--- src/rtl/spi_master_arbiter.sv ---
// Round-robin arbiter/sequencer sharing one SPI master between nreqs requesters.
// Caches the last programmed packet size so repeated sizes skip the size handshake.
module spi_master_arbiter #(
    parameter int nbits = 34,
    parameter int nreqs = 2,
    localparam int sbits = $clog2(nbits),
    localparam int ibits = $clog2(nreqs)
) (
    input  logic                    clk,
    input  logic                    reset,
    input  logic [nreqs-1:0]        req_val,
    output logic [nreqs-1:0]        req_rdy,
    input  logic [nreqs*nbits-1:0]  req_msg,
    input  logic [nreqs*sbits-1:0]  req_size,
    output logic [nreqs-1:0]        resp_val,
    input  logic [nreqs-1:0]        resp_rdy,
    output logic [nbits-1:0]        resp_msg,
    output logic                    packet_size_ifc_val,
    input  logic                    packet_size_ifc_rdy,
    output logic [sbits-1:0]        packet_size_ifc_msg,
    output logic                    spi_recv_val,
    input  logic                    spi_recv_rdy,
    output logic [nbits-1:0]        spi_recv_msg,
    input  logic                    spi_send_val,
    output logic                    spi_send_rdy,
    input  logic [nbits-1:0]        spi_send_msg,
    output logic [ibits-1:0]        grant_idx,
    output logic                    busy
);

    typedef enum logic [1:0] {IDLE, SIZE, DATA, RESP} state_t;

    state_t            state, state_nxt;
    logic [ibits-1:0]  ptr;
    logic              size_vld;
    logic [sbits-1:0]  size_cache;
    logic [sbits-1:0]  size_q;
    logic [nbits-1:0]  msg_q;

    logic              win_found;
    logic [ibits-1:0]  win_idx;
    logic [sbits-1:0]  win_size;
    logic [nbits-1:0]  win_msg;
    int unsigned       cand;
    logic              resp_fire;

    // First valid requester at or after ptr, wrapping around.
    always_comb begin
        win_found = 1'b0;
        win_idx   = '0;
        cand      = 0;
        for (int unsigned k = 0; k < nreqs; k++) begin
            cand = (32'(ptr) + k) % nreqs;
            if (!win_found && req_val[cand]) begin
                win_found = 1'b1;
                win_idx   = ibits'(cand);
            end
        end
        win_msg  = req_msg[int'(win_idx)*nbits +: nbits];
        win_size = req_size[int'(win_idx)*sbits +: sbits];
    end

    assign resp_fire = (state == RESP) && spi_send_val && resp_rdy[grant_idx];

    always_comb begin
        state_nxt           = state;
        req_rdy             = '0;
        resp_val            = '0;
        packet_size_ifc_val = 1'b0;
        spi_recv_val        = 1'b0;
        spi_send_rdy        = 1'b0;
        case (state)
            IDLE: begin
                if (win_found) begin
                    req_rdy[win_idx] = 1'b1;
                    state_nxt = (size_vld && (win_size == size_cache)) ? DATA : SIZE;
                end
            end
            SIZE: begin
                packet_size_ifc_val = 1'b1;
                if (packet_size_ifc_rdy) state_nxt = DATA;
            end
            DATA: begin
                spi_recv_val = 1'b1;
                if (spi_recv_rdy) state_nxt = RESP;
            end
            RESP: begin
                spi_send_rdy        = resp_rdy[grant_idx];
                resp_val[grant_idx] = spi_send_val;
                if (resp_fire) state_nxt = IDLE;
            end
            default: state_nxt = IDLE;
        endcase
    end

    assign packet_size_ifc_msg = size_q;
    assign spi_recv_msg        = msg_q;
    assign resp_msg            = spi_send_msg;
    assign busy                = (state != IDLE);

    always_ff @(posedge clk) begin
        if (reset) begin
            state      <= IDLE;
            ptr        <= '0;
            grant_idx  <= '0;
            size_vld   <= 1'b0;
            size_cache <= '0;
            size_q     <= '0;
            msg_q      <= '0;
        end else begin
            state <= state_nxt;
            if (state == IDLE && win_found) begin
                msg_q     <= win_msg;
                size_q    <= win_size;
                grant_idx <= win_idx;
            end
            if (state == SIZE && packet_size_ifc_rdy) begin
                size_cache <= size_q;
                size_vld   <= 1'b1;
            end
            if (resp_fire) begin
                ptr <= (int'(grant_idx) == nreqs - 1) ? '0 : grant_idx + 1'b1;
            end
        end
    end

endmodule
--- config.mk ---
export PLATFORM = asap7
export DESIGN_NAME = spi_master_arbiter
export DESIGN_NICKNAME = d
export VERILOG_FILES = /design/src/rtl/spi_master_arbiter.sv
export SDC_FILE = /design/constraint.sdc
export NUM_CORES = 1
export LEC_CHECK = 0
export BUFFER_PORTS_ARGS = -buffer_cell BUFx2_ASAP7_75t_R
export CAP_MARGIN = 15
export CORE_ASPECT_RATIO = 1.2
export CORE_MARGIN = 0.5
export CORE_UTILIZATION = 35
export CORNER = TC
export CTS_CLUSTER_DIAMETER = 25
export DETAILED_ROUTE_END_ITERATION = 10
export MAX_ROUTING_LAYER = M5
export PLACE_DENSITY_LB_ADDON = 0.3
export SYNTH_ARGS = -nofsm -noshare
export SYNTH_HDL_FRONTEND = slang
export SYNTH_SLANG_ARGS = --single-unit
--- constraint.sdc ---
# times in ps, capacitances in fF
create_clock -name clk -period 335 [get_ports clk]
set_clock_uncertainty 15 [all_clocks]
set_input_delay 67 -clock clk [delete_from_list [all_inputs] [get_ports clk]]
set_output_delay 67 -clock clk [all_outputs]
set_load 2 [all_outputs]
; Yosys cells after proc, flatten, opt, wreduce, memory -nomap -nowiden
; Index checks and enable logic that the tools add are counted.
[op_classes]
shifts = 2
n_lt_le_gt_ge = 6
multipliers = 2
n_reduce_logical = 12
n_eq_ne = 8
n_mux = 27
n_addsub = 2
n_bitwise = 1
[op_table]
columns = operator, count
row1 = 68-bit by 8-bit indexed part select with 34-bit output, 1
row2 = 1-bit 2-to-1 mux, 16
row3 = 2-bit 2-to-1 mux, 8
row4 = 12-bit by 5-bit indexed part select with 6-bit output, 1
row5 = 1-bit logical AND, 8
row6 = 1-bit by 2-bit < comparator with 1-bit output (second input constant), 4
row7 = 2-bit != test (second input constant), 4
row8 = 2-bit case mux with 4 select lines, 1
row9 = 6-bit == test, 1
row10 = 1-bit by 5-bit multiplier with 6-bit output (second input constant), 1
row11 = 2-bit == test (second input constant), 2
row12 = 4-bit AND reduction, 1
row13 = 1-bit by 2-bit multiplier with 3-bit output (second input constant), 1
row14 = 1-bit adder (second input constant), 2
row15 = 2-bit AND, 1
row16 = 1-bit demux with 1-bit select, 2
row17 = 2-bit by 1-bit == test with 1-bit output (second input constant), 1
row18 = 1-bit >= comparator (second input constant), 2
row19 = 2-bit logical NOT, 1
row20 = 2-bit nonzero test, 1
row21 = 1-bit logical NOT, 1
[word_totals]
ff_bits = 51
out_inout_bits = 83
inputBits = 123
wordCells = 67

; Logic depth before layout (Yosys ltp)
; Gate-level depths: netlist of run 1.
[depth]
word_depth = 13
depth_mapped = 8
depth_no_buf = 6

; Worst setup path before layout of run 1
; OpenSTA, ideal clock, no wires.
[synth_timing]
kind = input to output
startpoint = input port req_val[1]
endpoint = output port req_rdy[0]
t_arrival_ps = 215.4
cell_stages = 6
setup_slack_ps = 37.6
required_time_ps = 253.0
path_buffers = 3
path_cell_list = BUFx4f -> NOR2x1 -> OR3x1 -> BUFx3 -> BUFx2 -> NOR2x1
[synth_between]
elab_chain_len = 12
word_cells_on_any_way = 17
classes_between = order compare: 2 / mux: 12 / reduce/logical: 3
[synth_lines]
columns = item, line_no
row1 = from (decl), 11  ; input logic [nreqs-1:0] req_val,
row2 = 1-bit 2-to-1 mux (not written as such) (2 in series), 54  ; if (!win_found && req_val[cand]) begin
row3 = 1-bit 2-to-1 mux, 54
row4 = 1-bit logical NOT, 54
row5 = 1-bit logical AND, 54
row6 = 1-bit 2-to-1 mux, 54
row7 = 1-bit by 2-bit < comparator with 1-bit output (not written as such) or 1-bit >= comparator (tied branches), 75  ; req_rdy[win_idx] = 1'b1;
row8 = 1-bit logical AND (not written as such), 75
row9 = 1-bit 2-to-1 mux (not written as such), 75
row10 = 1-bit demux with 1-bit select, 75
row11 = 2-bit 2-to-1 mux (*), 74  ; if (win_found) begin
row12 = 2-bit 2-to-1 mux (*), 72  ; case (state)
row13 = to (decl), 12  ; output logic [nreqs-1:0] req_rdy,
; Mark *: on every way between the ends. The rest lies on a longest branch, timed or not. The select of a mux whose other input is x is not followed.

; Worst setup path after layout of run 1
[layout_timing]
startpoint = register state[0]
endpoint = output port req_rdy[1]
[layout_between]
elab_chain_len = 2
[layout_lines]
columns = item, line_no
row1 = from (decl), 33  ; state_t state, state_nxt;
row2 = from (signal assigned), 111  ; state <= state_nxt;
row3 = 2-bit logical NOT, 72
row4 = 2-bit 2-to-1 mux, 72
; No other way between the ends.

==> results of run 1 <==
[critical path: cells and delay by family, from the launching register on]
family	cells	cell delay (ps)
DFF	1	66
and+or+nand+nor	2	54
buffers and inverters	2	60
[worst paths after layout]
path / endpoint / cells past startpoint / slack [ps]
worst max-delay path: req_rdy[1] / 4 / 9
worst min-delay path: packet_size_ifc_msg[1] / 2 / 12
worst max register to register: state[1] / 8 / 31
worst min register to register: packet_size_ifc_msg[1] / 1 / 49
[power by group through the flow]
stage	registers, mW	logic [mW]	clock network (mW)
2_1_floorplan	0.234	0.149	0
5_1_grt	0.230	0.199	0.113
4_1_cts	0.229	0.190	0.107
3_3_place_gp	0.238	0.183	0
6_report	0.229	0.189	0.105
3_5_place_dp	0.238	0.184	0
[cell families (layout without fill, tap and decap cells)]
group,count (synthesis),after routing,synth area share (%)
buffers and inverters,124,221,17.5
XOR/XNOR,2,2,0.734
AO/OA/AOI/OAI,112,112,27.4
AND/OR/NAND/NOR,98,98,20.4
flip-flops,51,51,34.0
[sequential cells by signal, summed over array words and instances (netlist names)]
name                 flops
grant_idx                1
packet_size_ifc_msg      6
ptr                      1
size_cache               6
size_vld                 1
spi_recv_msg            34
state                    2
[synthesized netlist by cell type]
library cell | count | area [sq um]
AND3x1 | 23 | 2.01
OR2x2 | 2 | 0.175
DFFHQNx1 | 51 | 14.9
BUFx3 | 5 | 0.437
AO221x1 | 1 | 0.146
NAND2x1 | 30 | 2.62
INVx2 | 2 | 0.117
AO21x1 | 45 | 3.94
OR4x1 | 4 | 0.408
AOI211x1 | 4 | 0.700
OA211x2 | 43 | 5.02
NAND2x2 | 1 | 0.146
OA21x2 | 3 | 0.306
AO32x1 | 15 | 1.75
AOI21x1 | 1 | 0.117
BUFx2 | 55 | 4.01
BUFx4f | 2 | 0.233
AND4x1 | 10 | 1.02
INVx1 | 58 | 2.54
OR3x1 | 1 | 0.0875
XOR2x2 | 2 | 0.321
BUFx6f | 2 | 0.292
AND2x2 | 22 | 1.92
AND2x4 | 1 | 0.146
NOR2x1 | 4 | 0.350
[area by class of cell]
class,count,area share [%]
flip-flops and latches,51,27.7
well taps,90,4.88
clock buffers,6,1.33
clock inverters,2,0.325
repair buffers,153,21.5
inverters,60,4.93
multi-input cells,212,39.4
[stage by stage]
| stage | std cells | total power [mW] | hold slack (ps) | area (sq um) |
|---|---|---|---|---|
| after floorplan | 387 | 0.383 | 47.0 | 43.7 |
| after CTS | 573 | 0.526 | 11.6 | 53.7 |
| after global placement | 559 | 0.421 | 49.7 | 52.3 |
| final | 574 | 0.522 | 11.7 | 53.8 |
| after global routing | 574 | 0.542 | 10.9 | 53.8 |
| after detailed placement | 559 | 0.422 | 49.4 | 52.3 |
[routing by layer]
metal / GRT usage (%) / wire (um) / vias up
M3: 16.2 / 457 / 226
M7: - / 0 / -
M6: - / 0 / 0
M1: - / - / 1471
M5: 3.17 / 58 / 0
M2: 17.4 / 386 / 1852
M4: 2.75 / 80 / 145
[timing repair]
action | 4_1_cts | 5_1_grt
setup buffers | 6 | 1
gates resized for setup | 2 | 0
pin swaps | 1 | 0
endpoints found under the hold margin | 0 | 0
setup endpoints to repair | 1 | 1
==> reports/metrics.csv, run 1 <==
stage,metric,value,unit
outcome,status,completed,
pwr,Flop pwr share,43.8,%
setup_path,worst setup path category,flip-flop to output port,
setup_path,CP Capture Type,output port,
drt,DR iter-0 viols,107,
finish,final core occ,43.6,%
clocking,worst-skew pair later-pin latency,60,ps
floorplanning,die area,148,sq um
global_route,pin count of the biggest net entering global routing,39,
finish,Ant. Diodes,0,
drt,drc violations,0,
floorplanning,Core Area,123,sq um
pwr,maximum vdd drop,0.00260,V
clocking,Post-CTS Hold Fix Bufs,0,
clocking,htree depth,2,
logic_synthesis,syn nets,510,
hold_path,HP Start,reset,
finish,most frequent cells in the layout,"137 x BUFx2, 58 x INVx1, 49 x DFFHQNx1",
setup_path,crit-path max FO,17,
clocking,Longest Clk Path Bufs,2,
drt,vias per cell,6.44,
setup_path,Critical-path top delay cell,DFFHQNx2,
global_route,first-pass GRT wire length,1.58,mm
finish,area added between synthesis and finish,23.2,%
logic_synthesis,Seq cells post-synth,51,
logic_synthesis,Syn Std Cell Area,43.7,sq um
clocking,CTS buffer count,5,
pwr,Leakage,45.4,nW
finish,sequential cell area,14.9,sq um
timing,max_slew headroom,60.2,%
pwr,Clk network pwr share,20.0,%
drt,Routed WL per cell,1.71,um
drt,vias,3694,
setup_path,FF-to-FF Start,ptr,
finish,"commonest non-fill, non-tap cell in the layout",BUFx2,
logic_synthesis,Synth Warn #,1,
setup_path,Worst Path Arrival,244,ps
placement,pre-CTS WS,20.5,ps
global_route,grt total ovfl,0,
timing,Final Slew Violations,0,
finish,fillers,691,
setup_path,Crit path largest cell delay,66,ps
timing,final hold violation count,0,
logic_synthesis,sequential share of the synthesized area,34.0,%
placement,Final GP Congestion,0.568,
placement,Final HPWL DP,723,um
flow_run,Max-cap violations,0,
setup_path,Critical Path RT,253,ps
timing,f_max,3070,MHz
timing,setup TNS,0,ps
floorplanning,die width,11.2,um
pwr,Pint,0.356,mW
timing,min setup slack post-route,9.23,ps
drt,final WL,983,um
finish,Total Nets Final,606,
drt,drt pass-1 iters,3,
pwr,sw frac,31.8,%
timing,setup violators final,0,
timing,Worst Max-Slew Pin Slew,127,ps
logic_synthesis,Mean Syn Cell Area,0.113,sq um
finish,Multi-input gate area,21.2,sq um
clocking,clock slew at reported path FFs,31,ps
timing,fin crit share,97.2,%
pwr,Logic pwr share,36.2,%
drt,Antenna Violating Nets Remaining,0,
logic_synthesis,Cells after Synth,387,
clocking,CTS root buf,BUFx4,
global_route,GRT Total Usage,10.5,%
pwr,cell area power density,9700,nW/um^2
pwr,P_sw,0.166,mW
setup_path,crit start category,flip-flop,
global_route,vias in the first global route,3744,
placement,PortBufs,137,
setup_path,CP Cell Sequence,AND2x2 -> AND3x1 -> BUFx3 -> BUFx2,
timing,Tmin final,326,ps
floorplanning,Die Ht,13.2,um
floorplanning,Initial Util,35.4,%
hold_path,Min-Delay Path Class,primary input to flip-flop,
clocking,CTS sink cnt,51,
setup_path,CP startpoint,state[0],
logic_synthesis,Netlist cell types,25,
floorplanning,IO Pins,206,
finish,share of layout cells above drive strength 1,49.4,%
clocking,CTS tree,done,
floorplanning,row cnt,45,
timing,RSZ-0062 raised after global routing,false,
Note: power is estimated with default switching activity, not from simulation.
==> inputs of run 2 (changes only) <==
Settings changed: PLACE_DENSITY_LB_ADDON 0.3 to 0.1.
==> run 2 against run 1 <==
First-iteration DRC count shrank 14%; sequential cell count is the same; total power shrank 2.6%; combinational power is essentially flat; routed wire length grew 3.1%; worst setup slack gained 3.5 ps; clock power shrank 12%; critical path depth is the same; sequential share of layout area grew 0.16 points; via count shrank 1.2%; largest power group unchanged.
==> reports/metrics.csv, run 2 (synthesis results as in run 1) <==
stage,metric,value,unit,change
timing,Final Slew Violations,0,,unchanged
finish,share of layout cells above drive strength 1,49.4,%,unchanged
setup_path,CP Capture Type,output port,,unchanged
setup_path,Reg2Reg Depth,7,,was 8
setup_path,flop2flop setup slack,23,ps,was 31 ps
timing,RSZ-0062 raised after global routing,false,,unchanged
drt,vias per cell,6.36,,was 6.44
drt,Max Used Layer,M5,,unchanged
clocking,CTS tree,done,,unchanged
setup_path,crit-path max FO,17,,unchanged
drt,DR iter-0 viols,92,,was 107
outcome,status,completed,,unchanged
clocking,clock slew at reported path FFs,31,ps,about the same
global_route,pin count of the biggest net entering global routing,44,,was 39
finish,"commonest non-fill, non-tap cell in the layout",BUFx2,,unchanged
drt,M2 wire length,394,um,was 386 um
global_route,first-pass GRT wire length,1.59,mm,was 1.58 mm
floorplanning,Die Ht,13.2,um,unchanged
global_route,grt total ovfl,0,,unchanged
placement,PortBufs,137,,unchanged
placement,Final GP Congestion,0.557,,was 0.568
global_route,vias in the first global route,3630,,was 3744
timing,f_max,3100,MHz,was 3070 MHz
pwr,maximum vdd drop,0.00236,V,was 0.00260 V
pwr,Leakage,44.9,nW,was 45.4 nW
finish,area added between synthesis and finish,22.6,%,was 23.2%
drt,Routed WL per cell,1.76,um,was 1.71 um
finish,Ant. Diodes,0,,unchanged
timing,Hold WS,9.94,ps,was 11.7 ps
floorplanning,Core Area,123,sq um,unchanged
hold_path,HP Start,reset,,unchanged
flow_run,Max-cap violations,0,,unchanged
clocking,htree depth,2,,unchanged
finish,max reg flops,34,,unchanged
finish,Final Cell Area,53.6,sq um,was 53.8 sq um
finish,most frequent cells in the layout,"138 x BUFx2, 58 x INVx1, 48 x DFFHQNx1",,"was 137 x BUFx2, 58 x INVx1, 49 x DFFHQNx1"
drt,drc violations,0,,unchanged
clocking,Post-CTS Hold Fix Bufs,0,,unchanged
timing,min setup slack post-route,12.7,ps,was 9.23 ps
clocking,worst-skew pair later-pin latency,60,ps,about the same
floorplanning,die width,11.2,um,unchanged
drt,vias,3648,,was 3694
drt,drt pass-1 iters,3,,unchanged
setup_path,Critical Path RT,253,ps,about the same
placement,pre-CTS WS,11.8,ps,was 20.5 ps
setup_path,crit start category,flip-flop,,unchanged
finish,final core occ,43.4,%,was 43.6%
drt,wire length on M3,457,um,unchanged
setup_path,Reg2Reg Capture Point,state[1],,unchanged
global_route,GRT Total Usage,10.7,%,was 10.5%
setup_path,worst setup path category,flip-flop to output port,,unchanged
drt,final WL,1.01,mm,was 983 um
floorplanning,die area,148,sq um,unchanged
timing,Tmin final,322,ps,was 326 ps
timing,setup TNS,0,ps,unchanged
timing,Worst Max-Slew Pin Slew,132,ps,was 127 ps
timing,final hold violation count,0,,unchanged
drt,Antenna Violating Nets Remaining,0,,unchanged
setup_path,Worst Path Arrival,240,ps,was 244 ps
floorplanning,IO Pins,206,,unchanged
hold_path,worst hold path depth,2,,unchanged
hold_path,Worst Hold End,packet_size_ifc_msg[1],,unchanged
drt,WL M4,97,um,was 80 um
timing,max_slew headroom,58.7,%,was 60.2%
setup_path,FF-to-FF Start,ptr,,unchanged
hold_path,Min-Delay Path Class,primary input to flip-flop,,unchanged
placement,dpl cell area,52.3,sq um,about the same
floorplanning,row cnt,45,,unchanged
clocking,CTS root buf,BUFx4,,unchanged
floorplanning,Initial Util,35.4,%,unchanged
clocking,Longest Clk Path Bufs,2,,unchanged
clocking,CTS buffer count,5,,unchanged
finish,Total Nets Final,606,,unchanged
pwr,cell area power density,9500,nW/um^2,was 9700 nW/um^2
placement,Final HPWL DP,718,um,was 723 um
timing,setup violators final,0,,unchanged
timing,fin crit share,96.2,%,was 97.2%
clocking,CTS sink cnt,51,,unchanged
## run 2: changes by cell type in the layout (fill, tap and decap cells not counted)
cell / previous run / this run
BUFx2: 137 / 138
BUFx10: 1 / 0
BUFx3: 13 / 14
INVx3: 1 / 2
NAND2x1: 30 / 31
BUFx6f: 3 / 1
DFFHQNx1: 49 / 48
INVx5: 1 / 0
DFFHQNx2: 2 / 3
## run 2: worst max path at each step
stage / startpoint / endpoint / slack (ps) / depth (start not counted)
after floorplan: req_val[1] / req_rdy[0] / 38 / 6
after global placement: req_val[0] / state[1] / 17 / 7
after detailed placement: req_val[0] / state[1] / 12 / 7
after CTS: state[0] / req_rdy[1] / 13 / 4
after global routing: state[0] / req_rdy[1] / 7 / 4
final: state[0] / req_rdy[1] / 13 / 4
## run 2: stage by stage
step | total power, mW | cells
2_1_floorplan | 0.383 | 387
3_3_place_gp | 0.423 | 561
3_5_place_dp | 0.422 | 561
4_1_cts | 0.513 | 574
5_1_grt | 0.527 | 574
6_report | 0.509 | 574
## run 2: final cells by class
class / count / area [sq um]
Timing Repair Buffer: 152 / 11.4
Inverter: 60 / 2.65
Clock inverter: 2 / 0.146
Fill cell: 718 / 69.8
Multi-Input combinational cell: 213 / 21.3
Clock buffer: 6 / 0.583
Tap cell: 90 / 2.62
Sequential cell: 51 / 14.9
## run 2: routing by layer
metal	GRT usage (%)	vias to the layer above
M6	-	0
M3	15.7	220
M7	-	-
M2	18.4	1812
M4	2.94	144
M1	-	1472
M5	3.50	0
## run 2: power by group
group | internal [mW] | switching [mW] | leakage, nW
clock network | 0.0327 | 0.0593 | 0.819
logic | 0.0976 | 0.0906 | 32.4
registers | 0.215 | 0.0137 | 11.7
total | 0.345 | 0.164 | 44.9
## run 2: what timing repair did
action / in CTS / in global routing
resized for setup: 3 / 0
setup endpoints to repair: 1 / 0
setup buffers: 4 / 0
## run 2: worst max-delay path: stages, from the launching register on
cell and delay (ps):
DFFHQNx2 65, AND2x2 26, AND3x1 25, BUFx3 30
BUFx2 30
==> inputs of run 3 (changes only) <==
Clock period 335 ps to 360 ps, I/O delays scaled along.
==> run 3 against run 2 <==
Routed wire length increased by 0.99%; total power decreased by 5.0%; global-route usage increased by 0.29 points; worst hold slack improved by 5.9 ps; final cell count decreased by 0.35%; via count decreased by 0.55%; die area unchanged; combinational power decreased by 7%; first-iteration DRC count decreased by 26%; critical path depth decreased by 1; register-to-register slack improved by 36 ps; clock power increased by 5.2%; largest power group unchanged.
==> reports/metrics.csv, run 3 (synthesis results as in run 1) <==
stage,metric,value,unit,change
outcome,status,completed,,unchanged
setup_path,CP Cell Sequence,NAND2x2 -> AND3x2 -> BUFx2,,was AND2x2 -> AND3x1 -> BUFx3 -> BUFx2
flow_run,Max-cap violations,0,,unchanged
hold_path,Worst Hold End,packet_size_ifc_msg[5],,was packet_size_ifc_msg[1]
clocking,Longest Clk Path Bufs,2,,unchanged
placement,Final GP Congestion,0.563,,was 0.557
setup_path,Crit path largest cell delay,73,ps,was 65 ps
placement,PortBufs,137,,unchanged
finish,sequential cell area,14.9,sq um,about the same
global_route,vias in the first global route,3618,,was 3630
floorplanning,row cnt,45,,unchanged
clocking,CTS root buf,BUFx4,,unchanged
finish,Multi-input gate area,21.2,sq um,was 21.3 sq um
setup_path,Worst Path Arrival,244,ps,was 240 ps
timing,RSZ-0062 raised after global routing,false,,unchanged
hold_path,Min-Delay Path Class,primary input to flip-flop,,unchanged
pwr,maximum vdd drop,0.00249,V,was 0.00236 V
setup_path,flop2flop setup slack,59,ps,was 23 ps
floorplanning,Initial Util,35.4,%,unchanged
global_route,grt total ovfl,0,,unchanged
timing,fin crit share,91.8,%,
timing,final hold violation count,0,,unchanged
timing,Final Slew Violations,0,,unchanged
placement,Final HPWL DP,743,um,was 718 um
drt,vias per cell,6.34,,was 6.36
setup_path,Critical Path RT,273,ps,was 253 ps
drt,wire length on M3,454,um,was 457 um
drt,DR iter-0 viols,68,,was 92
floorplanning,die area,148,sq um,unchanged
drt,M2 wire length,385,um,was 394 um
pwr,cell area power density,9030,nW/um^2,was 9500 nW/um^2
setup_path,Reg2Reg Depth,7,,unchanged
finish,Ant. Diodes,0,,unchanged
timing,min setup slack post-route,29.3,ps,was 12.7 ps
drt,drc violations,0,,unchanged
timing,setup violators final,0,,unchanged
pwr,Leakage,44.8,nW,was 44.9 nW
global_route,GRT Total Usage,11.0,%,was 10.7%
clocking,Post-CTS Hold Fix Bufs,0,,unchanged
finish,area added between synthesis and finish,22.5,%,was 22.6%
floorplanning,die width,11.2,um,unchanged
finish,max reg flops,34,,unchanged
placement,pre-CTS WS,24.6,ps,was 11.8 ps
global_route,pin count of the biggest net entering global routing,42,,was 44
drt,Antenna Violating Nets Remaining,0,,unchanged
drt,vias,3628,,was 3648
drt,Routed WL per cell,1.79,um,was 1.76 um
timing,f_max,3020,MHz,
setup_path,Reg2Reg Capture Point,state[1],,unchanged
hold_path,HP Start,reset,,unchanged
floorplanning,IO Pins,206,,unchanged
finish,"commonest non-fill, non-tap cell in the layout",BUFx2,,unchanged
finish,fillers,692,,was 718
timing,max_slew headroom,60.3,%,was 58.7%
setup_path,CP startpoint,ptr,,was state[0]
timing,Tmin final,331,ps,
drt,final WL,1.02,mm,was 1.01 mm
setup_path,worst setup path category,flip-flop to output port,,unchanged
setup_path,Critical-path top delay cell,DFFHQNx1,,was DFFHQNx2
setup_path,crit start category,flip-flop,,unchanged
global_route,first-pass GRT wire length,1.62,mm,was 1.59 mm
finish,Total Nets Final,604,,was 606
setup_path,CP Capture Type,output port,,unchanged
timing,Hold WS,15.8,ps,was 9.94 ps
clocking,worst-skew pair later-pin latency,59,ps,was 60 ps
setup_path,crit-path max FO,17,,unchanged
clocking,CTS tree,done,,unchanged
timing,Worst Max-Slew Pin Slew,127,ps,was 132 ps
drt,WL M4,109,um,was 97 um
finish,share of layout cells above drive strength 1,49.0,%,was 49.4%
setup_path,FF-to-FF Start,ptr,,unchanged
drt,drt pass-1 iters,3,,unchanged
floorplanning,Die Ht,13.2,um,unchanged
clocking,clock slew at reported path FFs,30,ps,was 31 ps
clocking,CTS buffer count,5,,unchanged
floorplanning,Core Area,123,sq um,unchanged
hold_path,worst hold path depth,2,,unchanged
clocking,CTS sink cnt,51,,unchanged
finish,most frequent cells in the layout,"137 x BUFx2, 58 x INVx1, 51 x DFFHQNx1",,"was 138 x BUFx2, 58 x INVx1, 48 x DFFHQNx1"
timing,setup TNS,0,ps,unchanged
clocking,htree depth,2,,unchanged
-- run 3: changes by cell type in the layout (fill, tap and decap cells not counted), sizes merged --
| cell | change |
|---|---|
| BUF | -1 |
| NAND2 | -1 |
-- run 3: worst max-delay path: cells and delay by family (launching register included) --
| kind | cells | cell delay, ps |
|---|---|---|
| and+or+nand+nor | 2 | 74 |
| DFF | 1 | 73 |
| buffers and inverters | 1 | 33 |
-- run 3: how the worst max path moves through the flow --
stage / slack (ps) / endpoint / cells after the start
2_1_floorplan: 53 / req_rdy[0] / 6
3_3_place_gp: 28 / state[1] / 7
3_5_place_dp: 25 / state[1] / 7
4_1_cts: 29 / req_rdy[1] / 3
5_1_grt: 19 / req_rdy[0] / 5
6_report: 29 / req_rdy[1] / 3
-- run 3: power breakdown --
group	internal [mW]	switching [mW]	total [mW]
logic	0.0907	0.0838	0.174
registers	0.199	0.0127	0.212
clock network	0.0399	0.0568	0.0968
total	0.330	0.153	0.483
-- run 3: routing by layer --
metal,track usage (%),part of all wire [%]
M3,15.9,44
M2,18.6,38
M4,3.33,11
M7,-,0
M6,-,0
M5,3.80,7.1
-- run 3: layout make-up --
class | count | area share, %
Multi-Input combinational cell | 212 | 39.6
Sequential cell | 51 | 27.8
Timing Repair Buffer | 151 | 21.1
Inverter | 60 | 4.96
Tap cell | 90 | 4.90
Clock buffer | 6 | 1.34
Clock inverter | 2 | 0.327
-- run 3: metrics by stage --
stage | util [%] | cell area, sq um | power [mW] | cells
finish | 43.4 | 53.5 | 0.483 | 572
global route | 43.4 | 53.5 | 0.502 | 572
CTS | 43.4 | 53.5 | 0.488 | 572
detailed placement | 42.5 | 52.4 | 0.394 | 562
global placement | 42.5 | 52.4 | 0.394 | 562
floorplan | - | 43.7 | 0.357 | 387
-- run 3: timing repair --
item / CTS / global route
setup buffers: 2 / 0
endpoints found under the setup margin: 1 / 0
gates resized for setup: 1 / 0
